File: src/rtl/progmem_loader.sv
`default_nettype none
// ============================================================================
//  Module   : progmem_loader
//  Purpose  : Boot-time program memory writer. Receives a framed byte stream
//             (SYNC, ADDR_H, ADDR_L, CNT_H, CNT_L, CNT x {hi,lo}, CHK) over a
//             valid/ready handshake, writes big-endian 16-bit words into the
//             program memory and releases the CPU once a frame has loaded
//             with a matching checksum.
//  Ports    : clk, resetn        - clock, asynchronous active-low reset
//             in_data/in_valid   - byte stream input
//             in_ready           - byte accepted when in_valid & in_ready
//             mem_addr/mem_din   - progmem word address / write data
//             mem_we             - one-cycle write strobe per word
//             cpu_run            - CPU reset release
//             busy/done          - frame in progress / load complete (sticky)
//             error/err_code     - last frame failed: 01 range, 10 checksum,
//                                  11 timeout
//  Revision : 1.0 - initial release
// ============================================================================
module progmem_loader #(
  parameter int unsigned TIMEOUT = 50000,
  parameter logic [7:0]  SYNC    = 8'hA5
) (
  input  logic        clk,
  input  logic        resetn,
  input  logic [7:0]  in_data,
  input  logic        in_valid,
  output logic        in_ready,
  output logic [15:0] mem_addr,
  output logic [15:0] mem_din,
  output logic        mem_we,
  output logic        cpu_run,
  output logic        busy,
  output logic        done,
  output logic        error,
  output logic [1:0]  err_code
);

  // Counter only has to reach TIMEOUT-1 before the timeout fires.
  localparam int unsigned TMO_W = (TIMEOUT < 2) ? 1 : $clog2(TIMEOUT);
  localparam logic [TMO_W-1:0] TMO_LAST = TMO_W'(TIMEOUT - 1);

  localparam logic [3:0] S_IDLE   = 4'd0;
  localparam logic [3:0] S_ADDR_H = 4'd1;
  localparam logic [3:0] S_ADDR_L = 4'd2;
  localparam logic [3:0] S_CNT_H  = 4'd3;
  localparam logic [3:0] S_CNT_L  = 4'd4;
  localparam logic [3:0] S_DATA_H = 4'd5;
  localparam logic [3:0] S_DATA_L = 4'd6;
  localparam logic [3:0] S_WRITE  = 4'd7;
  localparam logic [3:0] S_CHK    = 4'd8;
  localparam logic [3:0] S_DONE   = 4'd9;

  localparam logic [1:0] ERR_RANGE = 2'b01;
  localparam logic [1:0] ERR_CHK   = 2'b10;
  localparam logic [1:0] ERR_TMO   = 2'b11;

  logic [3:0]       state_q, state_d;
  logic [15:0]      addr_q, addr_d;
  logic [15:0]      cnt_q, cnt_d;
  logic [7:0]       hi_q, hi_d;
  logic [7:0]       sum_q, sum_d;
  logic [TMO_W-1:0] tmo_q, tmo_d;
  logic             error_q, error_d;
  logic [1:0]       err_code_q, err_code_d;
  logic             mem_we_q, mem_we_d;
  logic [15:0]      mem_addr_q, mem_addr_d;
  logic [15:0]      mem_din_q, mem_din_d;

  logic             accept;
  logic             timed_state;
  logic [16:0]      end_addr;

  // Gating with resetn keeps in_ready low while reset is held even though
  // the state register already sits in IDLE.
  assign in_ready = resetn && (state_q != S_WRITE) && (state_q != S_DONE);
  assign accept   = in_valid && in_ready;

  assign mem_addr = mem_addr_q;
  assign mem_din  = mem_din_q;
  assign mem_we   = mem_we_q;
  assign cpu_run  = (state_q == S_DONE);
  assign done     = (state_q == S_DONE);
  assign busy     = (state_q != S_IDLE) && (state_q != S_DONE);
  assign error    = error_q;
  assign err_code = err_code_q;

  // Last word address + 1 in 17 bits; exactly 17'h10000 is still in range.
  assign end_addr = {1'b0, addr_q} + {1'b0, cnt_q[15:8], in_data};

  // The inter-byte timer runs in every in-frame state except WRITE, where
  // the loader itself is holding off the source.
  assign timed_state = (state_q >= S_ADDR_H) && (state_q <= S_CHK) &&
                       (state_q != S_WRITE);

  always_comb begin
    state_d    = state_q;
    addr_d     = addr_q;
    cnt_d      = cnt_q;
    hi_d       = hi_q;
    sum_d      = sum_q;
    tmo_d      = tmo_q;
    error_d    = error_q;
    err_code_d = err_code_q;
    mem_we_d   = 1'b0;
    mem_addr_d = mem_addr_q;
    mem_din_d  = mem_din_q;

    if (timed_state) begin
      tmo_d = accept ? '0 : tmo_q + 1'b1;
    end

    case (state_q)
      S_IDLE: begin
        if (accept && (in_data == SYNC)) begin
          error_d    = 1'b0;
          err_code_d = 2'b00;
          sum_d      = 8'h00;
          tmo_d      = '0;
          state_d    = S_ADDR_H;
        end
      end
      S_ADDR_H: begin
        if (accept) begin
          addr_d[15:8] = in_data;
          sum_d        = sum_q + in_data;
          state_d      = S_ADDR_L;
        end
      end
      S_ADDR_L: begin
        if (accept) begin
          addr_d[7:0] = in_data;
          sum_d       = sum_q + in_data;
          state_d     = S_CNT_H;
        end
      end
      S_CNT_H: begin
        if (accept) begin
          cnt_d[15:8] = in_data;
          sum_d       = sum_q + in_data;
          state_d     = S_CNT_L;
        end
      end
      S_CNT_L: begin
        if (accept) begin
          cnt_d[7:0] = in_data;
          sum_d      = sum_q + in_data;
          if (end_addr > 17'h10000) begin
            error_d    = 1'b1;
            err_code_d = ERR_RANGE;
            state_d    = S_IDLE;
          end else if ({cnt_q[15:8], in_data} == 16'h0000) begin
            state_d = S_CHK;
          end else begin
            state_d = S_DATA_H;
          end
        end
      end
      S_DATA_H: begin
        if (accept) begin
          hi_d    = in_data;
          sum_d   = sum_q + in_data;
          state_d = S_DATA_L;
        end
      end
      S_DATA_L: begin
        // Write port is loaded here so it is valid for exactly the WRITE
        // cycle and otherwise holds its last value.
        if (accept) begin
          sum_d      = sum_q + in_data;
          mem_we_d   = 1'b1;
          mem_addr_d = addr_q;
          mem_din_d  = {hi_q, in_data};
          state_d    = S_WRITE;
        end
      end
      S_WRITE: begin
        addr_d  = addr_q + 16'd1;
        cnt_d   = cnt_q - 16'd1;
        state_d = (cnt_q == 16'd1) ? S_CHK : S_DATA_H;
      end
      S_CHK: begin
        if (accept) begin
          if (in_data == sum_q) begin
            state_d = S_DONE;
          end else begin
            error_d    = 1'b1;
            err_code_d = ERR_CHK;
            state_d    = S_IDLE;
          end
        end
      end
      S_DONE: begin
        state_d = S_DONE;
      end
      default: begin
        state_d = S_IDLE;
      end
    endcase

    // Only reachable on a cycle with no accepted byte, so it never collides
    // with a transition taken by the case above.
    if (timed_state && !accept && (tmo_q == TMO_LAST)) begin
      error_d    = 1'b1;
      err_code_d = ERR_TMO;
      tmo_d      = '0;
      state_d    = S_IDLE;
    end
  end

  always_ff @(posedge clk or negedge resetn) begin
    if (!resetn) begin
      state_q    <= S_IDLE;
      addr_q     <= 16'h0000;
      cnt_q      <= 16'h0000;
      hi_q       <= 8'h00;
      sum_q      <= 8'h00;
      tmo_q      <= '0;
      error_q    <= 1'b0;
      err_code_q <= 2'b00;
      mem_we_q   <= 1'b0;
      mem_addr_q <= 16'h0000;
      mem_din_q  <= 16'h0000;
    end else begin
      state_q    <= state_d;
      addr_q     <= addr_d;
      cnt_q      <= cnt_d;
      hi_q       <= hi_d;
      sum_q      <= sum_d;
      tmo_q      <= tmo_d;
      error_q    <= error_d;
      err_code_q <= err_code_d;
      mem_we_q   <= mem_we_d;
      mem_addr_q <= mem_addr_d;
      mem_din_q  <= mem_din_d;
    end
  end

endmodule
`default_nettype wire

File: config.mk
export PLATFORM = asap7
export DESIGN_NAME = progmem_loader
export DESIGN_NICKNAME = d
export VERILOG_FILES = /design/src/rtl/progmem_loader.sv
export SDC_FILE = /design/constraint.sdc
export NUM_CORES = 1
export LEC_CHECK = 0
export BUFFER_PORTS_ARGS = -buffer_cell BUFx2_ASAP7_75t_R
export CORE_ASPECT_RATIO = 1.5
export CORE_MARGIN = 1.5
export CORE_UTILIZATION = 43
export CORNER = WC
export DETAILED_ROUTE_END_ITERATION = 12
export GPL_TIMING_DRIVEN = 0
export PLACE_DENSITY_LB_ADDON = 0.1
export SKIP_CTS_REPAIR_TIMING = 1
export SLEW_MARGIN = 20
export SYNTH_ARGS = -nofsm -noshare
export SYNTH_HDL_FRONTEND = slang
export SYNTH_SLANG_ARGS = --single-unit
File: constraint.sdc
# times in ps, capacitances in fF
create_clock -name clk -period 901 [get_ports clk]
set_input_delay 45.05 -clock clk [delete_from_list [all_inputs] [get_ports clk]]
set_output_delay 45.05 -clock clk [all_outputs]
set_load 2 [all_outputs]
* Word level (Yosys, flattened, before mapping) *
Cells that the tools add are included.

word-level totals
  register bits = 104
  latch bits = 0
  memory bits (writable) = 0
  ROM bits = 0
  input bits = 11
  output and inout bits = 40
  memories = 0

operators by class
  $add $sub $neg = 5
  $mul = 0
  divide/modulo/power cells = 0
  $lt $le $gt $ge = 3
  equality and inequality tests = 31
  shift-type cells = 0
  mux-type cells = 43
  bitwise gates (word level) = 0
  reduce and logical (&&, ||, !) cells = 29

operator list
  kind                                                                   number
  16-bit 2-to-1 mux                                                      5
  8-bit case mux with 2 select lines                                     5
  4-bit 2-to-1 mux                                                       13
  4-bit case mux with 10 select lines                                    1
  16-bit by 1-bit adder with 16-bit output (second input constant)       2
  3-bit inequality test (second input constant)                          10
  8-bit 2-to-1 mux                                                       3
  16-bit by 16-bit adder with 17-bit output                              1
  17-bit greater-than comparator (second input constant)                 1
  16-bit by 1-bit == test with 1-bit output (second input constant)      1
  16-bit == test (second input constant)                                 1
  4-bit by 3-bit == test with 1-bit output (second input constant)       4
  16-bit zero test                                                       1
  16-bit by 1-bit subtractor with 16-bit output (second input constant)  1
  2-bit 2-to-1 mux                                                       6
  2-bit AND reduction                                                    6
  2-bit inequality test (second input constant)                          5
  2-bit nonzero test                                                     5
  1-bit logical AND                                                      9
  8-bit adder                                                            1
  4-bit by 2-bit == test with 1-bit output (second input constant)       2
  4-bit == test (second input constant)                                  2
  8-bit == test                                                          1
  8-bit == test (second input constant)                                  1
  other kinds (16)                                                       24

* Depth between registers and ports, before layout *
Gate-level depths: netlist of run 1.

  depth in word-level cells = 9
  gate-level depth with buffers = 13
  mapped depth without buffers = 11

* Worst setup path after synthesis of run 1 *
OpenSTA, ideal clock, no wires.

  path kind = reg2reg
  start = register state_q[0]
  end = register tmo_q[15]
  setup time = 35.0 ps
  arrival = 678.1 ps
  required time = 866.0 ps
  path slack = 187.9 ps
  stages on the path, launching flop included = 11
  buffers on the path = 0
  path through = DFFASRHQNx1 > AND4x2 > AO211x2 > OR5x2 > OR4x2 > OR3x1 > OR2x2 > OR4x2 > OR2x6 > OAI21x1 > AND3x2

between the ends
  cells in the longest elaborated chain, start to end = 9
  elaborated cells on any way between the ends = 19
  classes of those cells = 2 x order compare; 2 x eq/ne; 5 x mux; 10 x reduce/logical

ends and longest elaborated chain
  item                                              line    source
  start: declaration                                58      logic [3:0] state_q, state_d;
  start signal: assignment                          225     state_q <= state_d;
  4-bit by 3-bit inequality test with 1-bit output  76, 94
  1-bit logical AND (2 in series)                   76      assign in_ready = resetn && (state_q != S_WRITE) && (state_q != S_DONE);
  1-bit logical AND                                 77      assign accept = in_valid && in_ready;
  16-bit 2-to-1 mux                                 110     tmo_d = accept ? '0 : tmo_q + 1'b1;
  16-bit 2-to-1 mux                                 109     if (timed_state) begin
  16-bit 2-to-1 mux                                 115     if (accept && (in_data == SYNC)) begin
  16-bit 2-to-1 mux                                 113     case (state_q)
  16-bit 2-to-1 mux (*)                             203     if (timed_state && !accept && (tmo_q == TMO_LAST)) begin
  via tmo_d[15]                                     63      logic [TMO_W-1:0] tmo_q, tmo_d;
  end signal: assignment                            230     tmo_q <= tmo_d;
  end: declaration                                  63

The timed path passes the listed nets; every way through them passes the cells marked *.
A chain may end at the register's enable or synchronous reset.

* Final worst setup path of run 1 *
Same ends and word-level chain as after synthesis.

==> impl_results.md, run 1 <==
* Post-synth cell types at 46
* GR Util All Layers at 8.44%
* Compound-gate portion of the synthesized area at 23.2%
* Kind of critical path: reg2reg
* Hpwl dp at around 1800 microns
* Comb pwr share at 58.4%
* Crit-path max FO at 6
* ANT cells at 0
* Sum Neg Setup Slack at 0 ps
* Sequential fraction of design power at 32.0%
* Yosys warns at 1
* Commonest non-fill, non-tap cell in the layout: BUFx2
* Die height at between 20 and 25 microns
* Final core area utilization at about 50%
* Initial Util at 43.7%
* Number of iterations in the first detailed-routing pass at 4
* Grt M4 use at about 1.5%
* Hold Vio Cnt, Final at 0
* Fmax achieved at 1330 MHz
* Final slew viol count at 0
* Pint at 0.372 mW
* Clk pin slew, worst setup/hold paths at approximately 48 ps
* Clock tree buffer depth at 2
* Pwr Density at 5140 nW/um^2
* M2 Resource Use GR at 18.8%
* # nets final at 982
* Initial DRC Count at 193
* Final setup violation count at 0
* Synthesis-stage register bit count at roughly 100
* Grt ovf at 0
* Clock latency at the later pin of the worst-skew pair at 104 ps
* Vias at 7695
* Crit start category: register
* Row cnt at 70
* CTS HTree Levels at 3
* Post-synthesis sequential area ratio at between 30% and 40%
* Vias in the first global route at between 6000 and 7000
* XOR/XNOR share of the synthesized area at under 10%
* Maxcap violations at 0
* Worst-margin pin slew at around 110 ps
* Leakage at 1150 nW
* Critical path arrival at 827 ps
* Peak VDD IR at approximately 1.3 mV
* Port Buffers at 48
* CTS tree: built
* WL/cell at 2.15 microns
* RSZ-0062 raised after global routing: no
* P_sw at 0.246 mW
* M3 GRT Util at 18.7%
* Busiest grt layer: M2
* Final wirelength at around 2400 microns
* Clk pwr share at 9.6%
* Simple-Gate Fraction of Synth Area at 23.0%
* Fillers at 1372
* RD Place Congestion at 0.568
* Fraction of layout cells with a size suffix above 1 at 33.8%
* Syn Inst Count at 798
* Main combinational cell family by area after synthesis: compound AO/OA/AOI/OAI gates
* TritonCTS buffer count at 9
* CP Capture Type: register
* Chip Width at between 15 and 20 microns
* Leading cell types in the layout, fill and taps excluded: BUFx2, DFFASRHQNx1, TIEHIx1
* Clock Tree Root: BUFx4
* P&R area growth vs syn at 14.4%
* Clock Skew at 7.99 ps
* Worst EP required at 977 ps
* Post-Syn Area at 105 sq um
* Synthesized area per cell at 0.132 sq um
* Worst hold path class: in2reg
* Core area at 241 sq um
* Fin crit period at 751 ps
* Full die area at 349 sq um
* Slew HR at between 60% and 70%
* Drc violations at 0
* Most used DFF post-synth: DFFASRHQNx1
* Period utilization at 83.3%
* Switching fraction of total power at 39.7%
* First-pass GRT wire length at 3710 microns
* Drt via density at 6.91
* Antenna-violating nets left at 0
* Count of boundary I/O pins at 51
* Area share of fa/ha/maj cells after synthesis at 1.58%
* Clk sinks at ~100
* Async S/R FF share, synth at 100%
* Status: complete, no violations
* Pin count of the biggest net entering global routing at slightly above 40
==> synth_stat cells, types with 3 or more instances <==
master | number | area, sq um
DFFASRHQNx1 | 104 | 39.4
AO221x1 | 4 | 0.583
OA211x2 | 26 | 3.03
AO21x1 | 67 | 5.86
FAx1 | 3 | 0.612
INVx1 | 92 | 4.02
XOR2x2 | 12 | 1.92
OAI21x1 | 27 | 3.15
OA22x2 | 4 | 0.583
OR2x2 | 16 | 1.40
AND3x1 | 37 | 3.24
AO22x1 | 5 | 0.656
AOI21x1 | 12 | 1.40
AND4x1 | 11 | 1.12
NAND2x1 | 68 | 5.95
MAJx2 | 8 | 1.05
NOR2x1 | 30 | 2.62
OA21x2 | 38 | 3.88
OR3x1 | 36 | 3.15
AO31x2 | 4 | 0.933
AO32x1 | 13 | 1.52
AOI22x1 | 3 | 0.437
AND2x2 | 38 | 3.32
OR4x1 | 5 | 0.510
OR4x2 | 6 | 0.700
AOI211x1 | 4 | 0.700
BUFx2 | 68 | 4.96
AND5x1 | 7 | 0.816
OAI22x1 | 6 | 0.875
XNOR2x2 | 25 | 4.01
==> metal layers <==
metal  vias up  wire, microns
M7           -              0
M6           0              0
M5           2             43
M4          44            151
M3         361           1280
M2        4355            921
M1        2933              -
==> flip-flops by register name, summed over array words and instances, names as in the netlist, 4 cells and up <==
signal,cells
mem_addr,16
mem_din,16
cnt_q,16
tmo_q,16
state_q,4
addr_q,16
sum_q,8
hi_q,8
==> cell type report <==
| class | instances | area, sq um | share of cell area [%] |
|---|---|---|---|
| clock buffer | 11 | 1.17 | 0.969 |
| buffer | 71 | 5.34 | 4.43 |
| clock inverter | 5 | 0.700 | 0.581 |
| tie | 104 | 4.55 | 3.78 |
| inverter | 92 | 4.02 | 3.34 |
| sequential | 104 | 39.4 | 32.8 |
| timing repair buffer | 56 | 4.72 | 3.92 |
| tap | 140 | 4.08 | 3.39 |
| multi-input combinational | 530 | 56.4 | 46.8 |
==> final timing paths <==
kind	startpoint	to	slack [ps]	cells after the start
worst max-delay path	state_q[0]$_DFFE_PN0P_	tmo_q[15]$_DFF_PN0_	150	10
worst min-delay path	in_data[6]	mem_din[6]$_DFFE_PN0P_	8	2
worst max register to register	state_q[0]$_DFFE_PN0P_	tmo_q[15]$_DFF_PN0_	150	10
worst min register to register	err_code[0]$_DFFE_PN0P_	err_code[0]$_DFFE_PN0P_	87	1
max in group asynchronous	resetn	mem_din[8]$_DFFE_PN0P_	825	5
min in group asynchronous	resetn	mem_addr[13]$_DFFE_PN0P_	21	5
==> worst max-delay path, cell delays in order, from the launching register on <==
cell	delay, ps
DFFASRHQNx1	130
AND4x2	55
AO211x2	44
OR5x2	106
OR4x2	85
OR3x1	64
OR2x2	48
OR4x2	80
OR2x6	48
OAI21x1	18
AND3x2	43
==> power groups by stage <==
stage	clock network (mW)	registers [mW]	logic (mW)
2_1_floorplan	0	0.197	0.305
3_3_place_gp	0	0.202	0.359
3_5_place_dp	0	0.202	0.361
4_1_cts	0.0602	0.198	0.362
5_1_grt	0.0634	0.201	0.380
6_report	0.0591	0.198	0.361
==> through the flow <==
| stage | hold slack [ps] | area, sq um | instances | setup WS, ps | total power [mW] |
|---|---|---|---|---|---|
| final | 8.42 | 120 | 1113 | 150 | 0.619 |
| after global routing | 2.63 | 120 | 1113 | 134 | 0.644 |
| after CTS | -69.0 | 120 | 1107 | 151 | 0.621 |
| after detailed placement | 56.0 | 118 | 1091 | 160 | 0.562 |
| after global placement | 88.8 | 117 | 1089 | 31.9 | 0.561 |
| after floorplan | 16.8 | 110 | 901 | 188 | 0.502 |
==> kinds of logic (layout without fill, tap and decap cells) <==
kind of cell    Yosys count  after routing
simple gates            264            264
compound gates          217            217
buf+inv                 163            235
flops                   104            104
xor+xnor                 38             38
fa+ha+maj                11             11
other cells               1            104
No activity file was read; power rests on OpenSTA's default activity.
==> run 2: changes to the inputs <==
==> constraint.sdc (replaced) <==
# times in ps, capacitances in fF
create_clock -name clk -period 786 [get_ports clk]
set_input_delay 39.3 -clock clk [delete_from_list [all_inputs] [get_ports clk]]
set_output_delay 39.3 -clock clk [all_outputs]
set_load 2 [all_outputs]
==> run 2 against run 1 <==
  * Sequential cell count stayed put
  * Setup slack worse by 110 ps
  * Critical path depth unchanged
  * Core utilization hardly changed
  * Design area about the same
  * Register-to-register slack worse by 110 ps
  * Sequential power increased by 15%
  * Combinational power rose by 15%
  * Final cell count about the same
  * Non-clock buffer count grew 1
  * Via count is 0.65% lower
  * Routed wire length about the same
  * Critical path type unchanged
==> impl_results.md, run 2 (synthesized netlist as in run 1, its figures left out) <==
* Initial DRC Count at 214 (was 193)
* Kind of critical path: reg2reg (unchanged)
* Worst R2R Path Depth at 10 (unchanged)
* Hpwl dp at 1800 microns (unchanged)
* RSZ-0062 raised after global routing: no (unchanged)
* Worst r2r src: state_q[0]$_DFFE_PN0P_ (unchanged)
* CTS tree: built (unchanged)
* Crit start category: register (unchanged)
* Crit-path max FO at 6 (unchanged)
* Period utilization at 95.5% (was 83.3%)
* Post-route cell area at 120 sq um (about the same)
* Port Buffers at 48 (unchanged)
* Clk sinks at 104 (unchanged)
* P&R area growth vs syn at 14.5% (was 14.4%)
* DP Area at 118 sq um (unchanged)
* Critical path's largest stage delay at 131 ps (was 130 ps)
* Core area at 241 sq um (unchanged)
* Number of iterations in the first detailed-routing pass at 4 (unchanged)
* Final slew viol count at 0 (unchanged)
* RD Place Congestion at 0.568 (unchanged)
* # nets final at 983 (was 982)
* M4 Wirelength at 153 microns (was 151 microns)
* Slew HR at 64.6% (was 65.1%)
* Grt ovf at 0 (unchanged)
* CP dominant cell by count: OR4x2 (unchanged)
* Clock Skew at 7.98 ps (was 7.99 ps)
* Vias in the first global route at 6929 (unchanged)
* Peak VDD IR at 1.45 mV (was 1.27 mV)
* Clk pin slew, worst setup/hold paths at 47 ps (was 48 ps)
* Leading cell types in the layout, fill and taps excluded: BUFx2, DFFASRHQNx1, TIEHIx1 (unchanged)
* Hold Vio Cnt, Final at 0 (unchanged)
* WL/cell at 2.15 microns (about the same)
* Full die area at 349 sq um (unchanged)
* Final wirelength at 2400 microns (about the same)
* Status: complete, no violations (unchanged)
* Worst-margin pin slew at 113 ps (was 112 ps)
* Chip Width at 15.8 microns (unchanged)
* Die height at 22.2 microns (unchanged)
* Antenna-violating nets left at 0 (unchanged)
* Commonest non-fill, non-tap cell in the layout: BUFx2 (unchanged)
* Leakage at 1150 nW (about the same)
* Fin crit period at 751 ps (about the same)
* WP depth at 10 (unchanged)
* TritonCTS buffer count at 9 (unchanged)
* Pwr Density at 5890 nW/um^2 (was 5140 nW/um^2)
* Final setup violation count at 0 (unchanged)
* CTS HTree Levels at 3 (unchanged)
* Fraction of layout cells with a size suffix above 1 at 33.9% (was 33.8%)
* Worst hold path class: in2async (was in2reg)
* Worst path top cell family by delay: simple AND/OR/NAND/NOR gates (unchanged)
* First-pass GRT wire length at 3710 microns (unchanged)
* Initial Util at 43.7% (unchanged)
* GR Util All Layers at 8.44% (unchanged)
* Maxcap violations at 0 (unchanged)
* ANT cells at 0 (unchanged)
* Count of boundary I/O pins at 51 (unchanged)
* Clock tree buffer depth at 2 (unchanged)
* CP Capture Type: register (unchanged)
* Drt via density at 6.86 (was 6.91)
* CP max stage cell: DFFASRHQNx1 (unchanged)
* Drc violations at 0 (unchanged)
* Worst EP required at 862 ps (was 977 ps)
* M3 wire length at 1270 microns (was 1280 microns)
* Clock Tree Root: BUFx4 (unchanged)
* Setup crit start: state_q[0]$_DFFE_PN0P_ (unchanged)
* Fmax achieved at 1330 MHz (about the same)
* R2R Setup Slk at 35 ps (was 150 ps)
* Final core area utilization at 50.0% (about the same)
* Pin count of the biggest net entering global routing at 41 (unchanged)
* Worst flop-to-flop path endpoint: tmo_q[15]$_DFF_PN0_ (unchanged)
* Final worst slack at 35.4 ps (was 150 ps)
* M2 Wirelength at 923 microns (was 921 microns)
* CP cell instances: AND4x2 > AO211x2 > OR5x2 > OR4x2 > OR3x1 > OR2x2 > OR4x2 > OR2x6 > OAI21x1 > AND3x2 (unchanged)
* Worst Setup EP: tmo_q[15]$_DFF_PN0_ (unchanged)
* Clock latency at the later pin of the worst-skew pair at 104 ps (about the same)
* Critical path arrival at 826 ps (was 827 ps)
* Crit path buffers/inverters at 0 (unchanged)
* Setup WS pre-CTS at 45.0 ps (was 160 ps)
* Vias at 7645 (was 7695)
* Row cnt at 70 (unchanged)
## run 2: changes by cell type in the layout (fill, tap and decap cells not counted), sizes merged
cell	delta
BUF	+1
## run 2: layout make-up
type                    instances  area (sq um)
fillers                      1371           120
multi-input cells             530          56.4
flip-flops and latches        104          39.4
plain buffers                  71          5.34
repair buffers                 57          4.80
tie cells                     104          4.55
well taps                     140          4.08
inverters                      92          4.02
clock buffers                  11          1.17
clock inverters                 5         0.700
## run 2: how the worst min path moves through the flow
| stage | startpoint | end | slack (ps) | cells past startpoint |
|---|---|---|---|---|
| 2_1_floorplan | resetn | addr_q[0]$_DFFE_PN0P_ | 11 | 0 |
| 3_3_place_gp | err_code[0]$_DFFE_PN0P_ | err_code[0]$_DFFE_PN0P_ | 89 | 1 |
| 3_5_place_dp | resetn | mem_addr[12]$_DFFE_PN0P_ | 50 | 1 |
| 4_1_cts | resetn | mem_addr[12]$_DFFE_PN0P_ | -75 | 1 |
| 5_1_grt | resetn | addr_q[10]$_DFFE_PN0P_ | 8 | 5 |
| 6_report | resetn | mem_addr[13]$_DFFE_PN0P_ | 15 | 5 |
## run 2: metrics by stage
step	power [mW]	hold slack (ps)	TNS, ps	cells
3_5_place_dp	0.644	50.3	0	1091
3_3_place_gp	0.643	88.8	-3668	1089
5_1_grt	0.738	8.47	0	1114
2_1_floorplan	0.575	11.1	0	901
6_report	0.709	14.9	0	1114
4_1_cts	0.711	-74.7	0	1107
## run 2: report_power, final
group / internal, mW / switching (mW) / total [mW]
sequential: 0.192 / 0.0347 / 0.227
combinational: 0.211 / 0.203 / 0.414
clock: 0.0237 / 0.0440 / 0.0677
total: 0.426 / 0.281 / 0.709
## run 2: worst reg2reg max path, delay by kind of cell (launching register included)
kind | cells | stage delay (ps)
AND/OR/NAND/NOR | 8 | 531
flip-flops | 1 | 131
AO/OA/AOI/OAI | 2 | 62
## run 2: layer usage
layer,track usage [%],vias to the layer above,share of wire (%)
M6,0,0,0
M1,-,2935,-
M7,0,-,0
M5,1.74,0,1.8
M2,18.8,4310,39
M4,1.53,45,6.4
M3,18.7,355,53
==> run 3: changes to the inputs <==
--- a/config.mk
+++ b/config.mk
@@ -12,6 +12,7 @@
 export CORNER = WC
 export DETAILED_ROUTE_END_ITERATION = 12
 export GPL_TIMING_DRIVEN = 0
+export MAX_ROUTING_LAYER = M5
 export PLACE_DENSITY_LB_ADDON = 0.1
 export SKIP_CTS_REPAIR_TIMING = 1
 export SLEW_MARGIN = 20
==> run 3 against run 2 <==
  * Maximum frequency increased by 0.11%
  * Clock-buffer cell count unchanged
  * Design area stayed put
  * Largest cell class unchanged
  * Global-route usage is 2.5 points higher
  * Register-to-register slack hardly changed
  * Combinational power about the same
  * Clock power about the same
==> impl_results.md, run 3 (synthesized netlist as in run 1, its figures left out) <==
* Clk pin slew, worst setup/hold paths at 46 ps (was 47 ps)
* Clock latency at the later pin of the worst-skew pair at 104 ps (about the same)
* Multi-input gate area at 56.4 sq um (unchanged)
* Peak VDD IR at 1.45 mV (about the same)
* TritonCTS buffer count at 9 (unchanged)
* Clock Skew at 7.70 ps (was 7.98 ps)
* Die height at 22.2 microns (unchanged)
* Worst r2r src: state_q[0]$_DFFE_PN0P_ (unchanged)
* Final Total Pwr at 0.709 mW (about the same)
* Final slew viol count at 0 (unchanged)
* Full die area at 349 sq um (unchanged)
* CP cell instances: AND4x2 > AO211x2 > OR5x2 > OR4x2 > OR3x1 > OR2x2 > OR4x2 > OR2x6 > OAI21x1 > AND3x2 (unchanged)
* Critical path's largest stage delay at 130 ps (was 131 ps)
* Pin count of the biggest net entering global routing at 41 (unchanged)
* GR Util All Layers at 11.0% (was 8.44%)
* DP Area at 118 sq um (unchanged)
* # nets final at 983 (unchanged)
* Hold Vio Cnt, Final at 0 (unchanged)
* Worst hold path class: in2async (unchanged)
* Final wirelength at 2400 microns (about the same)
* WL/cell at 2.15 microns (about the same)
* Clock tree buffer depth at 2 (unchanged)
* Worst EP required at 862 ps (about the same)
* Fin cells at 1114 (unchanged)
* Crit start category: register (unchanged)
* First-pass GRT wire length at 3700 microns (was 3710 microns)
* RSZ-0062 raised after global routing: no (unchanged)
* Count of boundary I/O pins at 51 (unchanged)
* P&R area growth vs syn at 14.5% (unchanged)
* Leakage at 1150 nW (unchanged)
* Final worst slack at 36.2 ps (was 35.4 ps)
* Placed Instances at 1091 (unchanged)
* CTS tree: built (unchanged)
* Pwr Density at 5880 nW/um^2 (was 5890 nW/um^2)
* Chip Width at 15.8 microns (unchanged)
* Grt ovf at 0 (unchanged)
* Period utilization at 95.4% (was 95.5%)
* Core area at 241 sq um (unchanged)
* Drc violations at 0 (unchanged)
* Initial DRC Count at 259 (was 214)
* Fin crit period at 750 ps (was 751 ps)
* WHS at 15.5 ps (was 14.9 ps)
* Final setup violation count at 0 (unchanged)
* CTS HTree Levels at 3 (unchanged)
* Drt via density at 6.84 (was 6.86)
* CP max stage cell: DFFASRHQNx1 (unchanged)
* Vias in the first global route at 6930 (was 6929)
* Number of iterations in the first detailed-routing pass at 4 (unchanged)
* Row cnt at 70 (unchanged)
* Critical path arrival at 826 ps (about the same)
* RD Place Congestion at 0.608 (was 0.568)
* Port Buffers at 48 (unchanged)
* Vias at 7621 (was 7645)
* Slew HR at 63.5% (was 64.6%)
* Post-route cell area at 120 sq um (unchanged)
* Fraction of layout cells with a size suffix above 1 at 33.9% (unchanged)
* Crit-path max FO at 6 (unchanged)
* Fmax achieved at 1330 MHz (about the same)
* ANT cells at 0 (unchanged)
* Setup WS pre-CTS at 45.0 ps (about the same)
* Leading cell types in the layout, fill and taps excluded: BUFx2, DFFASRHQNx1, TIEHIx1 (unchanged)
* Clock Tree Root: BUFx4 (unchanged)
* Clk sinks at 104 (unchanged)
* Status: complete, no violations (unchanged)
* Maxcap violations at 0 (unchanged)
* Initial Util at 43.7% (unchanged)
* Commonest non-fill, non-tap cell in the layout: BUFx2 (unchanged)
* Sequential cell area at 39.4 sq um (unchanged)
* CP dominant cell by count: OR4x2 (unchanged)
* Setup crit start: state_q[0]$_DFFE_PN0P_ (unchanged)
* Worst-margin pin slew at 117 ps (was 113 ps)
* CP Capture Type: register (unchanged)
* Antenna-violating nets left at 0 (unchanged)
* Hpwl dp at 1800 microns (unchanged)
* Kind of critical path: reg2reg (unchanged)
* Fillers at 1371 (unchanged)
run 3: cell counts in the layout (fill, tap and decap cells not counted):
Identical to the previous run, type by type.
run 3: through the flow:
stage | TNS [ps] | util (%)
floorplan | 0 | -
global placement | -3681 | 48.7
detailed placement | 0 | 49.0
CTS | 0 | 49.8
global route | 0 | 50.0
finish | 0 | 50.0
run 3: layout make-up:
class / count / area share [%]
Buffer: 71 / 4.43
Clock buffer: 11 / 0.969
Clock inverter: 5 / 0.581
Inverter: 92 / 3.34
Multi-Input combinational cell: 530 / 46.8
Sequential cell: 104 / 32.7
Tap cell: 140 / 3.39
Tie cell: 104 / 3.78
Timing Repair Buffer: 57 / 3.98
run 3: power by group:
group | internal (mW) | total (mW) | leakage (nW) | switching (mW)
sequential | 0.192 | 0.227 | 250 | 0.0347
combinational | 0.211 | 0.414 | 872 | 0.203
clock | 0.0237 | 0.0674 | 27.1 | 0.0436
total | 0.426 | 0.709 | 1150 | 0.281
run 3: critical path: cells and delay by family (launching register included):
kind            cells  cell delay [ps]
simple gates        8              530
compound gates      2               62
flops               1              130
run 3: metal layers:
metal / GRT usage, % / routed length, microns / vias to the layer above
M7: - / 0 / -
M2: 18.8 / 947 / 4331
M4: 1.57 / 122 / 51
M6: - / 0 / 0
M5: 2.03 / 57 / 0
M3: 18.4 / 1270 / 304
M1: - / - / 2935
run 3: path summary, 6_finish.rpt:
path / to / slack, ps / cells past startpoint
max: tmo_q[15]$_DFF_PN0_ / 36 / 10
min: mem_addr[13]$_DFFE_PN0P_ / 15 / 5
max reg2reg: tmo_q[15]$_DFF_PN0_ / 36 / 10
min reg2reg: err_code[0]$_DFFE_PN0P_ / 88 / 1
max in group asynchronous: mem_din[3]$_DFFE_PN0P_ / 714 / 5
min in group clk: sum_q[2]$_DFFE_PN0P_ / 19 / 4
